## config.mk

```make
export PLATFORM = ihp-sg13g2
export DESIGN_NAME = multicycle_control_unit
export DESIGN_NICKNAME = d
export VERILOG_FILES = /design/src/rtl/multicycle_control_unit.sv
export SDC_FILE = /design/constraint.sdc
export NUM_CORES = 1
export LEC_CHECK = 0
export BUFFER_PORTS_ARGS = -buffer_cell sg13g2_buf_1
export CAP_MARGIN = 20
export CORE_ASPECT_RATIO = 0.5
export CORE_MARGIN = 18
export CORE_UTILIZATION = 35
export DETAILED_ROUTE_END_ITERATION = 10
export PLACE_DENSITY = 0.53
export SYNTH_ARGS = -nofsm -noshare
export SYNTH_HDL_FRONTEND = slang
export SYNTH_SLANG_ARGS = --single-unit
```

## constraint.sdc

```tcl
create_clock -name clk -period 2.4 [get_ports clk]
set_input_delay 0.12 -clock clk [delete_from_list [all_inputs] [get_ports clk]]
set_output_delay 0.12 -clock clk [all_outputs]
set_load 0.005 [all_outputs]
```

## src/rtl/multicycle_control_unit.sv

```systemverilog
// Multicycle MIPS control sequencer: one Moore FSM shares the memory port and ALU across
// 3-5 cycles per instruction, stalls on mem_ready, parks in HALT on illegal encodings.
//
// state    | meaning
// ---------+----------------------------------------------
// FETCH    | read instruction at PC, PC <= PC+4 on ready
// DECODE   | branch target into ALUOut, dispatch on opcode
// MEMADR   | effective address for lw/sw
// MEMRD    | data read at ALUOut, wait for ready
// MEMWB    | MDR -> rt
// MEMWR    | data write at ALUOut, wait for ready
// EXEC     | R-type ALU operation
// ALUWB    | ALUOut -> rd
// BRANCH   | beq compare, PC <= ALUOut if zero
// ADDIEX   | rs + imm
// ADDIWB   | ALUOut -> rt
// JUMP     | PC <= jump target
// JAL      | PC <= jump target, r31 <= PC
// JR       | PC <= rs
// HALT     | illegal instruction, only reset leaves
module multicycle_control_unit #(
  parameter int CNT_W       = 32,
  parameter bit ENABLE_LINK = 1'b1
) (
  input  logic             clk,
  input  logic             rst,
  input  logic [5:0]       opcode,
  input  logic [5:0]       funct,
  input  logic             mem_ready,
  output logic             mem_read,
  output logic             mem_write,
  output logic             i_or_d,
  output logic             ir_write,
  output logic             pc_write,
  output logic             pc_write_cond,
  output logic [1:0]       pc_src,
  output logic             alu_src_a,
  output logic [1:0]       alu_src_b,
  output logic [3:0]       alu_ctrl,
  output logic             reg_write,
  output logic [1:0]       reg_dst,
  output logic [1:0]       mem_to_reg,
  output logic             halted,
  output logic [CNT_W-1:0] instr_count
);

  typedef enum logic [3:0] {
    S_FETCH, S_DECODE, S_MEMADR, S_MEMRD, S_MEMWB, S_MEMWR, S_EXEC, S_ALUWB,
    S_BRANCH, S_ADDIEX, S_ADDIWB, S_JUMP, S_JAL, S_JR, S_HALT
  } state_t;

  localparam logic [5:0] OP_RTYPE = 6'b000000;
  localparam logic [5:0] OP_LW    = 6'b100011;
  localparam logic [5:0] OP_SW    = 6'b101011;
  localparam logic [5:0] OP_BEQ   = 6'b000100;
  localparam logic [5:0] OP_ADDI  = 6'b001000;
  localparam logic [5:0] OP_J     = 6'b000010;
  localparam logic [5:0] OP_JAL   = 6'b000011;

  localparam logic [5:0] FN_JR  = 6'b001000;
  localparam logic [5:0] FN_ADD = 6'b100000;
  localparam logic [5:0] FN_SUB = 6'b100010;
  localparam logic [5:0] FN_AND = 6'b100100;
  localparam logic [5:0] FN_OR  = 6'b100101;
  localparam logic [5:0] FN_SLT = 6'b101010;

  localparam logic [3:0] ALU_AND = 4'b0000;
  localparam logic [3:0] ALU_OR  = 4'b0001;
  localparam logic [3:0] ALU_ADD = 4'b0010;
  localparam logic [3:0] ALU_SUB = 4'b0110;
  localparam logic [3:0] ALU_SLT = 4'b0111;

  state_t           state_q, state_d;
  logic [CNT_W-1:0] count_q, count_d;
  logic             funct_alu_ok;

  assign funct_alu_ok = (funct == FN_ADD) || (funct == FN_SUB) || (funct == FN_AND) ||
                        (funct == FN_OR)  || (funct == FN_SLT);

  always_comb begin
    state_d = state_q;
    case (state_q)
      S_FETCH:  if (mem_ready) state_d = S_DECODE;
      S_DECODE: begin
        if (opcode == OP_RTYPE && funct == FN_JR)
          state_d = ENABLE_LINK ? S_JR : S_HALT;
        else if (opcode == OP_RTYPE && funct_alu_ok)
          state_d = S_EXEC;
        else if (opcode == OP_LW || opcode == OP_SW)
          state_d = S_MEMADR;
        else if (opcode == OP_BEQ)
          state_d = S_BRANCH;
        else if (opcode == OP_ADDI)
          state_d = S_ADDIEX;
        else if (opcode == OP_J)
          state_d = S_JUMP;
        else if (opcode == OP_JAL)
          state_d = ENABLE_LINK ? S_JAL : S_HALT;
        else
          state_d = S_HALT;
      end
      S_MEMADR: state_d = (opcode == OP_SW) ? S_MEMWR : S_MEMRD;
      S_MEMRD:  if (mem_ready) state_d = S_MEMWB;
      S_MEMWR:  if (mem_ready) state_d = S_FETCH;
      S_EXEC:   state_d = S_ALUWB;
      S_ADDIEX: state_d = S_ADDIWB;
      S_MEMWB, S_ALUWB, S_BRANCH, S_ADDIWB, S_JUMP, S_JAL, S_JR:
                state_d = S_FETCH;
      S_HALT:   state_d = S_HALT;
      default:  state_d = S_HALT;
    endcase
  end

  // Every return to FETCH retires exactly one instruction; HALT never returns.
  always_comb begin
    count_d = count_q;
    if (state_d == S_FETCH && state_q != S_FETCH)
      count_d = count_q + CNT_W'(1);
  end

  always_ff @(posedge clk) begin
    if (rst) begin
      state_q <= S_FETCH;
      count_q <= '0;
    end else begin
      state_q <= state_d;
      count_q <= count_d;
    end
  end

  assign instr_count = count_q;

  always_comb begin
    mem_read      = 1'b0;
    mem_write     = 1'b0;
    i_or_d        = 1'b0;
    ir_write      = 1'b0;
    pc_write      = 1'b0;
    pc_write_cond = 1'b0;
    pc_src        = 2'b00;
    alu_src_a     = 1'b0;
    alu_src_b     = 2'b00;
    alu_ctrl      = ALU_AND;
    reg_write     = 1'b0;
    reg_dst       = 2'b00;
    mem_to_reg    = 2'b00;
    halted        = 1'b0;
    // Reset blanks every strobe so an interrupted instruction leaves no partial write.
    if (!rst) begin
      case (state_q)
        S_FETCH: begin
          mem_read  = 1'b1;
          alu_src_b = 2'b01;
          alu_ctrl  = ALU_ADD;
          ir_write  = mem_ready;
          pc_write  = mem_ready;
        end
        S_DECODE: begin
          alu_src_b = 2'b11;
          alu_ctrl  = ALU_ADD;
        end
        S_MEMADR, S_ADDIEX: begin
          alu_src_a = 1'b1;
          alu_src_b = 2'b10;
          alu_ctrl  = ALU_ADD;
        end
        S_MEMRD: begin
          mem_read = 1'b1;
          i_or_d   = 1'b1;
        end
        S_MEMWB: begin
          reg_write  = 1'b1;
          mem_to_reg = 2'b01;
        end
        S_MEMWR: begin
          mem_write = 1'b1;
          i_or_d    = 1'b1;
        end
        S_EXEC: begin
          alu_src_a = 1'b1;
          case (funct)
            FN_SUB:  alu_ctrl = ALU_SUB;
            FN_AND:  alu_ctrl = ALU_AND;
            FN_OR:   alu_ctrl = ALU_OR;
            FN_SLT:  alu_ctrl = ALU_SLT;
            default: alu_ctrl = ALU_ADD;
          endcase
        end
        S_ALUWB: begin
          reg_write = 1'b1;
          reg_dst   = 2'b01;
        end
        S_BRANCH: begin
          alu_src_a     = 1'b1;
          alu_ctrl      = ALU_SUB;
          pc_write_cond = 1'b1;
          pc_src        = 2'b01;
        end
        S_ADDIWB: reg_write = 1'b1;
        S_JUMP: begin
          pc_write = 1'b1;
          pc_src   = 2'b10;
        end
        S_JAL: begin
          pc_write   = 1'b1;
          pc_src     = 2'b10;
          reg_write  = 1'b1;
          reg_dst    = 2'b10;
          mem_to_reg = 2'b10;
        end
        S_JR: begin
          pc_write = 1'b1;
          pc_src   = 2'b11;
        end
        S_HALT:  halted = 1'b1;
        default: halted = 1'b1;
      endcase
    end
  end

endmodule

```

==> impl_metrics.py, run 1 <==
metrics = {
    "critical_path": {
        "worst_path_largest_cell_delay_ns": 0.39,
        "timing.critical_path.fanout_max": 8,
        "path_buf_inv": 2,
        "worst-endpoint-required_ns": 2.44,
        "cp_slowest_cell": "nand4_1",
        "series_of_cell_instances_along_the_critical_path": "buf_1, nor2b_1, and2_1, a221oi_1, nor2b_2, nand4_1, buf_1, o21ai_1, a21oi_1",
        "cp_common_cell": "buf_1",
        "crit_arrival_ns": 1.98,
        "end_kind": "register",
        "cp-start-kind": "register",
        "classification_of_the_worst_setup_path": "reg -> reg",
        "critical_path.top_delay_family": "simple AND/OR/NAND/NOR gates",
    },
    "worst_hold_path": {
        "min-delay-path-class": "reg -> reg",
    },
    "floorplan": {
        "die_height_um": 117,
        "row_count": 21,
        "tap-cell-count": 0,
        "boundaryPins": 68,
        "floorplan.die.width_um": 199,
        "initial_utilization": 0.361,
        "die_area_mm2": 0.0234,
        "core_region_area_mm2": 0.0129,
    },
    "clock_tree": {
        "cts.repair.resized": 0,
        "cts_tree": "done",
        "max-clock-path-buffers": 2,
        "cts_made_buffers": 9,
        "cts_root_buf": "buf_8",
        "post-cts-setup-buffers": 0,
        "cts_hold_repair.buffers": 0,
        "cts.sinks": 36,
        "clock_network_latency_to_the_later_pin_of_the_worst_skew_pair_ns": 0.17,
        "htreeDepth": 3,
        "clk_pin_slew_ns": 0.03,
    },
    "final_layout": {
        "layout.cells.most_common": "buf_1",
        "fraction_of_final_layout_cells_with_drive_strength_greater_than_1": 0.0577,
        "fillers": 825,
        "syn_to_final_growth_pct": 19.2,
        "final_net_count": 446,
        "count_of_antenna_diodes_in_the_layout": 0,
        "leading_cell_types_in_the_layout_fill_and_taps_excluded": "83 x buf_1, 36 x dfrbpq_1, 36 x tiehi",
    },
    "place": {
        "io_buffers": 66,
        "dpl_hpwl_mm": 8.23,
        "finalWeightedCongestion": 0.561,
        "place_ws_ns": 0.511,
    },
    "synthesis": {
        "synthesis.area_per_instance_um2": 14.6,
        "postSynthCellCount": 318,
        "synthDominantCellAreaShare": 0.380,
        "synth.largest_area_cell": "dfrbpq_1",
        "post_synth_main_area_contributors": "dfrbpq_1 38%, nor2_1 5.2%, a21oi_1 5.1%",
        "seq_area_frac_synth": 0.380,
        "yosys_register_bits": 36,
        "post_synth_num_cell_types": 39,
        "synthesis.area_mm2": 0.00465,
        "yosysWarnings": 1,
        "dominantRegCellSynth": "dfrbpq_1",
    },
    "pwr": {
        "total_leakage_power_nw": 473,
        "ir_worst_vdd_v": 0.00247,
        "power_density_mw_per_mm2": 323,
    },
    "timing": {
        "final.setup.tns_ns": 0,
        "fanout_violations": 0,
        "fmaxAchievable_mhz": 517,
        "finalHoldViolations": 0,
        "rsz_0062_raised_after_global_routing": "false",
        "finalHoldWorstSlack_ns": 0.305,
        "slew_headroom": 0.846,
        "tightest_slew_ns": 0.386,
        "finalCriticalPeriod_ns": 1.94,
        "largest_clock_skew_in_the_final_design_ns": 0.00471,
        "layout_setup_ws_ns": 0.464,
        "timing.final.setup_violations": 0,
        "timing_max_transition_violations_final": 0,
        "finalCritPeriodShare": 0.806,
    },
    "run": {
        "max_cap_viol_count": 0,
    },
    "global_route": {
        "grt_antenna_before_repair": 0,
        "first_global_vias": 2658,
        "wire_length_of_the_first_global_routing_pass_mm": 16.1,
        "pin_count_of_the_biggest_net_entering_global_routing": 9,
        "global_route.usage.total": 0.0586,
        "grt_overflow": 0,
    },
    "route": {
        "dr.pass1.iters": 4,
        "via_count": 2516,
        "routed_wire_length_mm": 10.1,
        "highest-signal-layer": "Metal4",
        "length_of_routed_metal3_wiring_mm": 4.96,
        "post-route-drc-count": 0,
        "vias_per_cell": 5.81,
        "route.layer.metal2.wl_mm": 4.97,
        "first_iter_violations": 104,
        "drt-wirelength-per-cell_um": 23.2,
        "metal4_length_um": 128,
        "drt.antenna.violating_nets": 0,
    },
    "run_status": {
        "status": "completed",
    },
}
[worst reg2reg max path, stage by stage, from the launching register on]
cell and delay, ns:
dfrbpq_1 0.20, buf_1 0.15, nor2b_1 0.18, and2_1 0.12, a221oi_1 0.18, nor2b_2 0.25, nand4_1 0.39, buf_1 0.17
o21ai_1 0.10, a21oi_1 0.08
[logic make-up after synthesis]
group | count (synthesis) | synth area share
DFF | 36 | 0.380
other | 2 | 0.00312
and+or+nand+nor | 178 | 0.382
muxes | 9 | 0.0351
AOI/OAI and AO/OA | 55 | 0.115
xor gates and xnor gates | 8 | 0.0250
buffers and inverters | 30 | 0.0597
[where the power goes]
group,switching (mW),total (mW),internal (mW)
logic,0.301,0.466,0.166
clock network,0.164,0.444,0.280
registers,0.0217,0.878,0.856
total,0.486,1.79,1.30
[flip-flops by register name, summed over array words and instances (netlist names)]
signal	count
state_q	4
instr_count	32
[Yosys cell counts (9+ instances only)]
cell type and count:
a21oi_1 26, and2_1 10, dfrbpq_1 36, inv_1 13, mux2_1 9, nand2_1 18
nand3_1 12, nand4_1 16, nor2_1 33, nor2b_1 14, nor3_1 10, nor4_1 10
o21ai_1 21, or3_1 10
[per-layer routing]
layer / global-route usage / vias to the layer above
Metal1: - / 1359
Metal2: 0.134 / 1137
Metal3: 0.102 / 20
Metal4: 0.00134 / 0
Metal5: 0 / -
[cell type report]
class	instances	area (µm²)	area share
clock inverter	4	21.8	0.00393
clock buffer	9	212	0.0383
multi-input combinational	250	2590	0.468
inverter	14	78.0	0.0141
sequential	36	1760	0.318
tie	37	269	0.0485
timing repair buffer	83	602	0.109
[per-stage QoR]
stage	util	instance area [µm²]	power, mW	cells
floorplan	-	4900	1.22	353
global placement	0.412	5300	1.34	420
detailed placement	0.412	5300	1.35	420
CTS	0.430	5540	1.80	433
global route	0.430	5540	1.89	433
finish	0.430	5540	1.79	433
[worst paths after layout]
kind / start / slack (ns) / endpoint / cells after the start
setup / recovery: state_q[1] / 0.46 / instr_count[21] / 9
hold / removal: instr_count[31] / 0.30 / instr_count[31] / 2
setup reg to reg: state_q[1] / 0.46 / instr_count[21] / 9
hold reg to reg: instr_count[31] / 0.30 / instr_count[31] / 2
(Power assumes the default switching activity.)
==> inputs of run 2 (changes only) <==
- clock period: 2.4 -> 2 ns (I/O delays scaled with it)
==> impl_metrics.py, run 2 (synthesized netlist as in run 1, its figures left out) <==
metrics = {
    "critical_path": {
        "timing.reg2reg.setup_slack_ns": 0.20,
        "series_of_cell_instances_along_the_critical_path": "buf_1, nor2_1, and2_1, a221oi_1, nor2b_2, nand4_1, buf_1, buf_1, or3_1, a21oi_1",
        "cp_slowest_cell": "nor2b_2",
        "ff2ff_path_depth": 10,
        "cp-start-kind": "register",
        "worst_path_largest_cell_delay_ns": 0.26,
        "cp_common_cell": "buf_1",
        "regToRegStartpoint": "state_q[2]",
        "critical_path.top_delay_family": "simple AND/OR/NAND/NOR gates",
        "crit_arrival_ns": 1.84,
        "timing.critical_path.fanout_max": 8,
        "worst-endpoint-required_ns": 2.04,
        "end_kind": "register",
        "rr_endpoint": "instr_count[18]",
        "path_buf_inv": 3,
        "classification_of_the_worst_setup_path": "reg -> reg",
    },
    "timing": {
        "timing.final.setup_violations": 0,
        "fanout_violations": 0,
        "finalHoldViolations": 0,
        "finalCritPeriodShare": 0.898,
        "layout_setup_ws_ns": 0.203,
        "tightest_slew_ns": 0.305,
        "finalHoldWorstSlack_ns": 0.291,
        "rsz_0062_raised_after_global_routing": "false",
        "fmaxAchievable_mhz": 557,
        "finalCriticalPeriod_ns": 1.80,
        "timing_max_transition_violations_final": 0,
        "largest_clock_skew_in_the_final_design_ns": 0.00357,
        "slew_headroom": 0.878,
        "final.setup.tns_ns": 0,
    },
    "route": {
        "routed_wire_length_mm": 10.0,
        "drt-wirelength-per-cell_um": 23.1,
        "vias_per_cell": 5.82,
        "via_count": 2533,
        "first_iter_violations": 116,
        "dr.pass1.iters": 4,
        "drt.antenna.violating_nets": 0,
        "post-route-drc-count": 0,
    },
    "pwr": {
        "power_density_mw_per_mm2": 387,
        "seq_power_share": 0.493,
        "ir_worst_vdd_v": 0.00616,
        "total_leakage_power_nw": 472,
        "power_frac_comb": 0.256,
        "total_switching_power_mw": 0.588,
        "power.share.clock": 0.250,
        "power.share.switching": 0.273,
        "int_pwr_mw": 1.56,
    },
    "final_layout": {
        "syn_to_final_growth_pct": 19.5,
        "fin_area_mm2": 0.00555,
        "largest_register_ff_count": 32,
        "layout.cells.most_common": "buf_1",
        "count_of_antenna_diodes_in_the_layout": 0,
        "fillers": 820,
        "fraction_of_final_layout_cells_with_drive_strength_greater_than_1": 0.0575,
        "final_net_count": 448,
        "leading_cell_types_in_the_layout_fill_and_taps_excluded": "85 x buf_1, 36 x dfrbpq_1, 36 x tiehi",
    },
    "global_route": {
        "first_global_vias": 2579,
        "global_route.usage.total": 0.0593,
        "pin_count_of_the_biggest_net_entering_global_routing": 9,
        "grt_antenna_before_repair": 0,
        "grt_overflow": 0,
        "wire_length_of_the_first_global_routing_pass_mm": 15.8,
    },
    "floorplan": {
        "boundaryPins": 68,
        "floorplan.die.width_um": 199,
        "row_count": 21,
        "die_area_mm2": 0.0234,
        "tap-cell-count": 0,
        "core_region_area_mm2": 0.0129,
        "die_height_um": 117,
        "initial_utilization": 0.361,
    },
    "run": {
        "max_cap_viol_count": 0,
    },
    "clock_tree": {
        "post-cts-setup-buffers": 0,
        "cts_made_buffers": 9,
        "clk_pin_slew_ns": 0.03,
        "cts_tree": "done",
        "htreeDepth": 3,
        "cts.sinks": 36,
        "cts_hold_repair.buffers": 0,
        "clock_network_latency_to_the_later_pin_of_the_worst_skew_pair_ns": 0.17,
        "max-clock-path-buffers": 2,
        "cts_root_buf": "buf_8",
        "cts.repair.resized": 0,
    },
    "place": {
        "finalWeightedCongestion": 0.564,
        "dpl_hpwl_mm": 8.13,
        "io_buffers": 66,
        "placedInstanceArea_mm2": 0.00532,
        "place_ws_ns": 0.230,
    },
    "worst_hold_path": {
        "hold_path_end": "instr_count[9]",
        "hold_depth": 3,
        "min-delay-path-class": "in -> reg",
        "hold_path_startpoint": "rst",
    },
    "run_status": {
        "status": "completed",
    },
}
==> run 2: changes by cell type in the layout (fill, tap and decap cells not counted), sizes merged <==
cell / previous run / this run
buf: 92 / 94
==> run 2: routing by layer <==
metal   GRT usage  vias up  routed length (µm)
Metal1          -     1358                   -
Metal2      0.137     1140                5080
Metal3      0.103       35                4790
Metal4   0.000958        0                 171
Metal5          0        -                   0
==> run 2: per-stage QoR <==
stage                      util  total power, mW  std cells
after floorplan               -             1.47        353
final                     0.431             2.15        435
after global routing      0.431             2.27        435
after detailed placement  0.413             1.61        422
after CTS                 0.431             2.16        435
after global placement    0.413             1.61        422
==> run 2: worst reg2reg max path, stage delays in order (launching register included) <==
cell	delay, ns
dfrbpq_1	0.24
buf_1	0.17
nor2_1	0.09
and2_1	0.09
a221oi_1	0.19
nor2b_2	0.26
nand4_1	0.13
buf_1	0.16
buf_1	0.12
or3_1	0.13
a21oi_1	0.07
==> run 2: worst max-delay path by stage <==
stage / from / endpoint / slack [ns] / depth (start not counted)
5_1_grt: state_q[2] / instr_count[18] / 0.05 / 10
4_1_cts: state_q[2] / instr_count[19] / 0.22 / 10
6_report: state_q[2] / instr_count[18] / 0.20 / 10
3_3_place_gp: state_q[1] / instr_count[19] / 0.29 / 11
2_1_floorplan: state_q[0] / instr_count[15] / 0.54 / 8
3_5_place_dp: state_q[2] / instr_count[19] / 0.23 / 10
==> run 2: final cells by class <==
cell class / count / area (µm²) / area share
Inverter: 14 / 78.0 / 0.0141
Sequential cell: 36 / 1760 / 0.318
Clock inverter: 4 / 21.8 / 0.00392
Multi-Input combinational cell: 250 / 2590 / 0.467
Clock buffer: 9 / 212 / 0.0382
Tie cell: 37 / 269 / 0.0484
Timing Repair Buffer: 85 / 617 / 0.111
==> run 2: power groups by stage <==
| stage | sequential [mW] | combinational [mW] | clock, mW |
|---|---|---|---|
| finish | 1.06 | 0.551 | 0.538 |
| global route | 1.07 | 0.615 | 0.586 |
| CTS | 1.06 | 0.547 | 0.556 |
| detailed placement | 1.07 | 0.543 | 0 |
| global placement | 1.07 | 0.542 | 0 |
| floorplan | 1.06 | 0.410 | 0 |
==> inputs of run 3 (changes only) <==
==> constraint.sdc (replaced) <==
create_clock -name clk -period 2 [get_ports clk]
set_input_delay 0.3 -clock clk [delete_from_list [all_inputs] [get_ports clk]]
set_output_delay 0.3 -clock clk [all_outputs]
set_load 0.005 [all_outputs]
==> impl_metrics.py, run 3 (synthesized netlist as in run 1, its figures left out) <==
metrics = {
    "run_status": {
        "status": "completed",
    },
    "final_layout": {
        "syn_to_final_growth_pct": 19.6,
        "multi_input_area_mm2": 0.00259,
        "layout.cells.most_common": "buf_1",
        "count_of_antenna_diodes_in_the_layout": 0,
        "fillers": 863,
        "fin_area_mm2": 0.00556,
        "finalCoreUtilization": 0.431,
        "largest_register_ff_count": 32,
        "fraction_of_final_layout_cells_with_drive_strength_greater_than_1": 0.0621,
        "leading_cell_types_in_the_layout_fill_and_taps_excluded": "83 x buf_1, 36 x dfrbpq_1, 36 x tiehi",
        "seq_area_mm2": 0.00176,
        "final_net_count": 448,
    },
    "route": {
        "drt.antenna.violating_nets": 0,
        "first_iter_violations": 128,
        "via_count": 2548,
        "post-route-drc-count": 0,
        "routed_wire_length_mm": 9.97,
        "drt-wirelength-per-cell_um": 22.9,
        "dr.pass1.iters": 4,
        "vias_per_cell": 5.86,
    },
    "timing": {
        "slew_headroom": 0.876,
        "fanout_violations": 0,
        "fmaxAchievable_mhz": 557,
        "timing_max_transition_violations_final": 0,
        "finalCritPeriodShare": 0.898,
        "rsz_0062_raised_after_global_routing": "false",
        "final.setup.tns_ns": 0,
        "timing.final.setup_violations": 0,
        "largest_clock_skew_in_the_final_design_ns": 0.00271,
        "finalCriticalPeriod_ns": 1.80,
        "tightest_slew_ns": 0.311,
        "finalHoldViolations": 0,
    },
    "critical_path": {
        "end_kind": "register",
        "regToRegStartpoint": "state_q[2]",
        "setup.worst_path.start": "state_q[2]",
        "worst_path_largest_cell_delay_ns": 0.27,
        "crit_arrival_ns": 1.84,
        "series_of_cell_instances_along_the_critical_path": "buf_1, nor2b_1, mux2_1, a221oi_1, nand2b_1, or4_1, buf_1, or3_1, a21oi_1",
        "critical_path.top_delay_family": "simple AND/OR/NAND/NOR gates",
        "worst-endpoint-required_ns": 2.04,
        "timing.critical_path.fanout_max": 8,
        "cp_common_cell": "buf_1",
        "cp_slowest_cell": "or4_1",
        "cp-start-kind": "register",
        "path_buf_inv": 2,
        "classification_of_the_worst_setup_path": "reg -> reg",
    },
    "clock_tree": {
        "htreeDepth": 3,
        "cts_hold_repair.buffers": 0,
        "cts.sinks": 36,
        "clk_pin_slew_ns": 0.03,
        "clock_network_latency_to_the_later_pin_of_the_worst_skew_pair_ns": 0.17,
        "post-cts-setup-buffers": 0,
        "max-clock-path-buffers": 2,
        "cts.repair.resized": 0,
        "cts_root_buf": "buf_8",
        "cts_tree": "done",
        "cts_made_buffers": 9,
    },
    "global_route": {
        "global_route.usage.total": 0.0591,
        "pin_count_of_the_biggest_net_entering_global_routing": 9,
        "grt_antenna_before_repair": 0,
        "first_global_vias": 2688,
        "grt_overflow": 0,
        "wire_length_of_the_first_global_routing_pass_mm": 16.3,
    },
    "pwr": {
        "ir_worst_vdd_v": 0.00522,
        "total_leakage_power_nw": 462,
        "report.power.total_mw": 2.16,
        "power_density_mw_per_mm2": 388,
    },
    "floorplan": {
        "row_count": 21,
        "core_region_area_mm2": 0.0129,
        "boundaryPins": 68,
        "die_area_mm2": 0.0234,
        "floorplan.die.width_um": 199,
        "initial_utilization": 0.361,
        "tap-cell-count": 0,
        "die_height_um": 117,
    },
    "run": {
        "max_cap_viol_count": 0,
    },
    "worst_hold_path": {
        "hold_path_startpoint": "instr_count[31]",
        "min-delay-path-class": "reg -> reg",
    },
    "place": {
        "io_buffers": 66,
        "dpl_hpwl_mm": 8.11,
        "placedInstanceArea_mm2": 0.00532,
        "finalWeightedCongestion": 0.561,
    },
}
[run 3: cell count changes in the layout (fill, tap and decap cells not counted)]
cell and change:
buf_1 -2, buf_2 +2
[run 3: final cells by class]
type | instances | share of cell area
tie | 37 | 0.0483
inverter | 14 | 0.0140
clock buffer | 9 | 0.0382
timing repair buffer | 85 | 0.112
clock inverter | 4 | 0.00392
multi-input combinational | 250 | 0.466
sequential | 36 | 0.317
[run 3: where the power goes]
part	internal, mW	switching (mW)	total, mW
logic	0.202	0.359	0.561
registers	1.03	0.0360	1.06
clock network	0.336	0.195	0.531
[run 3: path summary, 6_finish.rpt]
check	to	slack, ns	cells past startpoint
max	instr_count[14]	0.20	9
min	instr_count[31]	0.30	2
max reg2reg	instr_count[14]	0.20	9
min reg2reg	instr_count[31]	0.30	2
[run 3: worst reg2reg max path: cells and delay by family (launching register included)]
family,cells,stage delay (ns)
flops,1,0.22
simple gates,4,0.73
compound gates,2,0.24
mux,1,0.14
buf+inv,2,0.32
[run 3: metrics by stage]
| stage | hold slack, ns | worst slack [ns] | cells |
|---|---|---|---|
| after floorplan | 0.289 | 0.411 | 353 |
| after global placement | 0.294 | 0.145 | 422 |
| after detailed placement | 0.300 | 0.0774 | 422 |
| after CTS | 0.308 | 0.235 | 435 |
| after global routing | 0.338 | 0.0615 | 435 |
| final | 0.304 | 0.203 | 435 |
[run 3: per-layer routing]
layer | vias to the layer above | GRT usage | routed length, µm
Metal5 | - | 0 | 0
Metal4 | 0 | 0 | 65
Metal3 | 26 | 0.104 | 4750
Metal2 | 1157 | 0.135 | 5150
Metal1 | 1365 | - | -
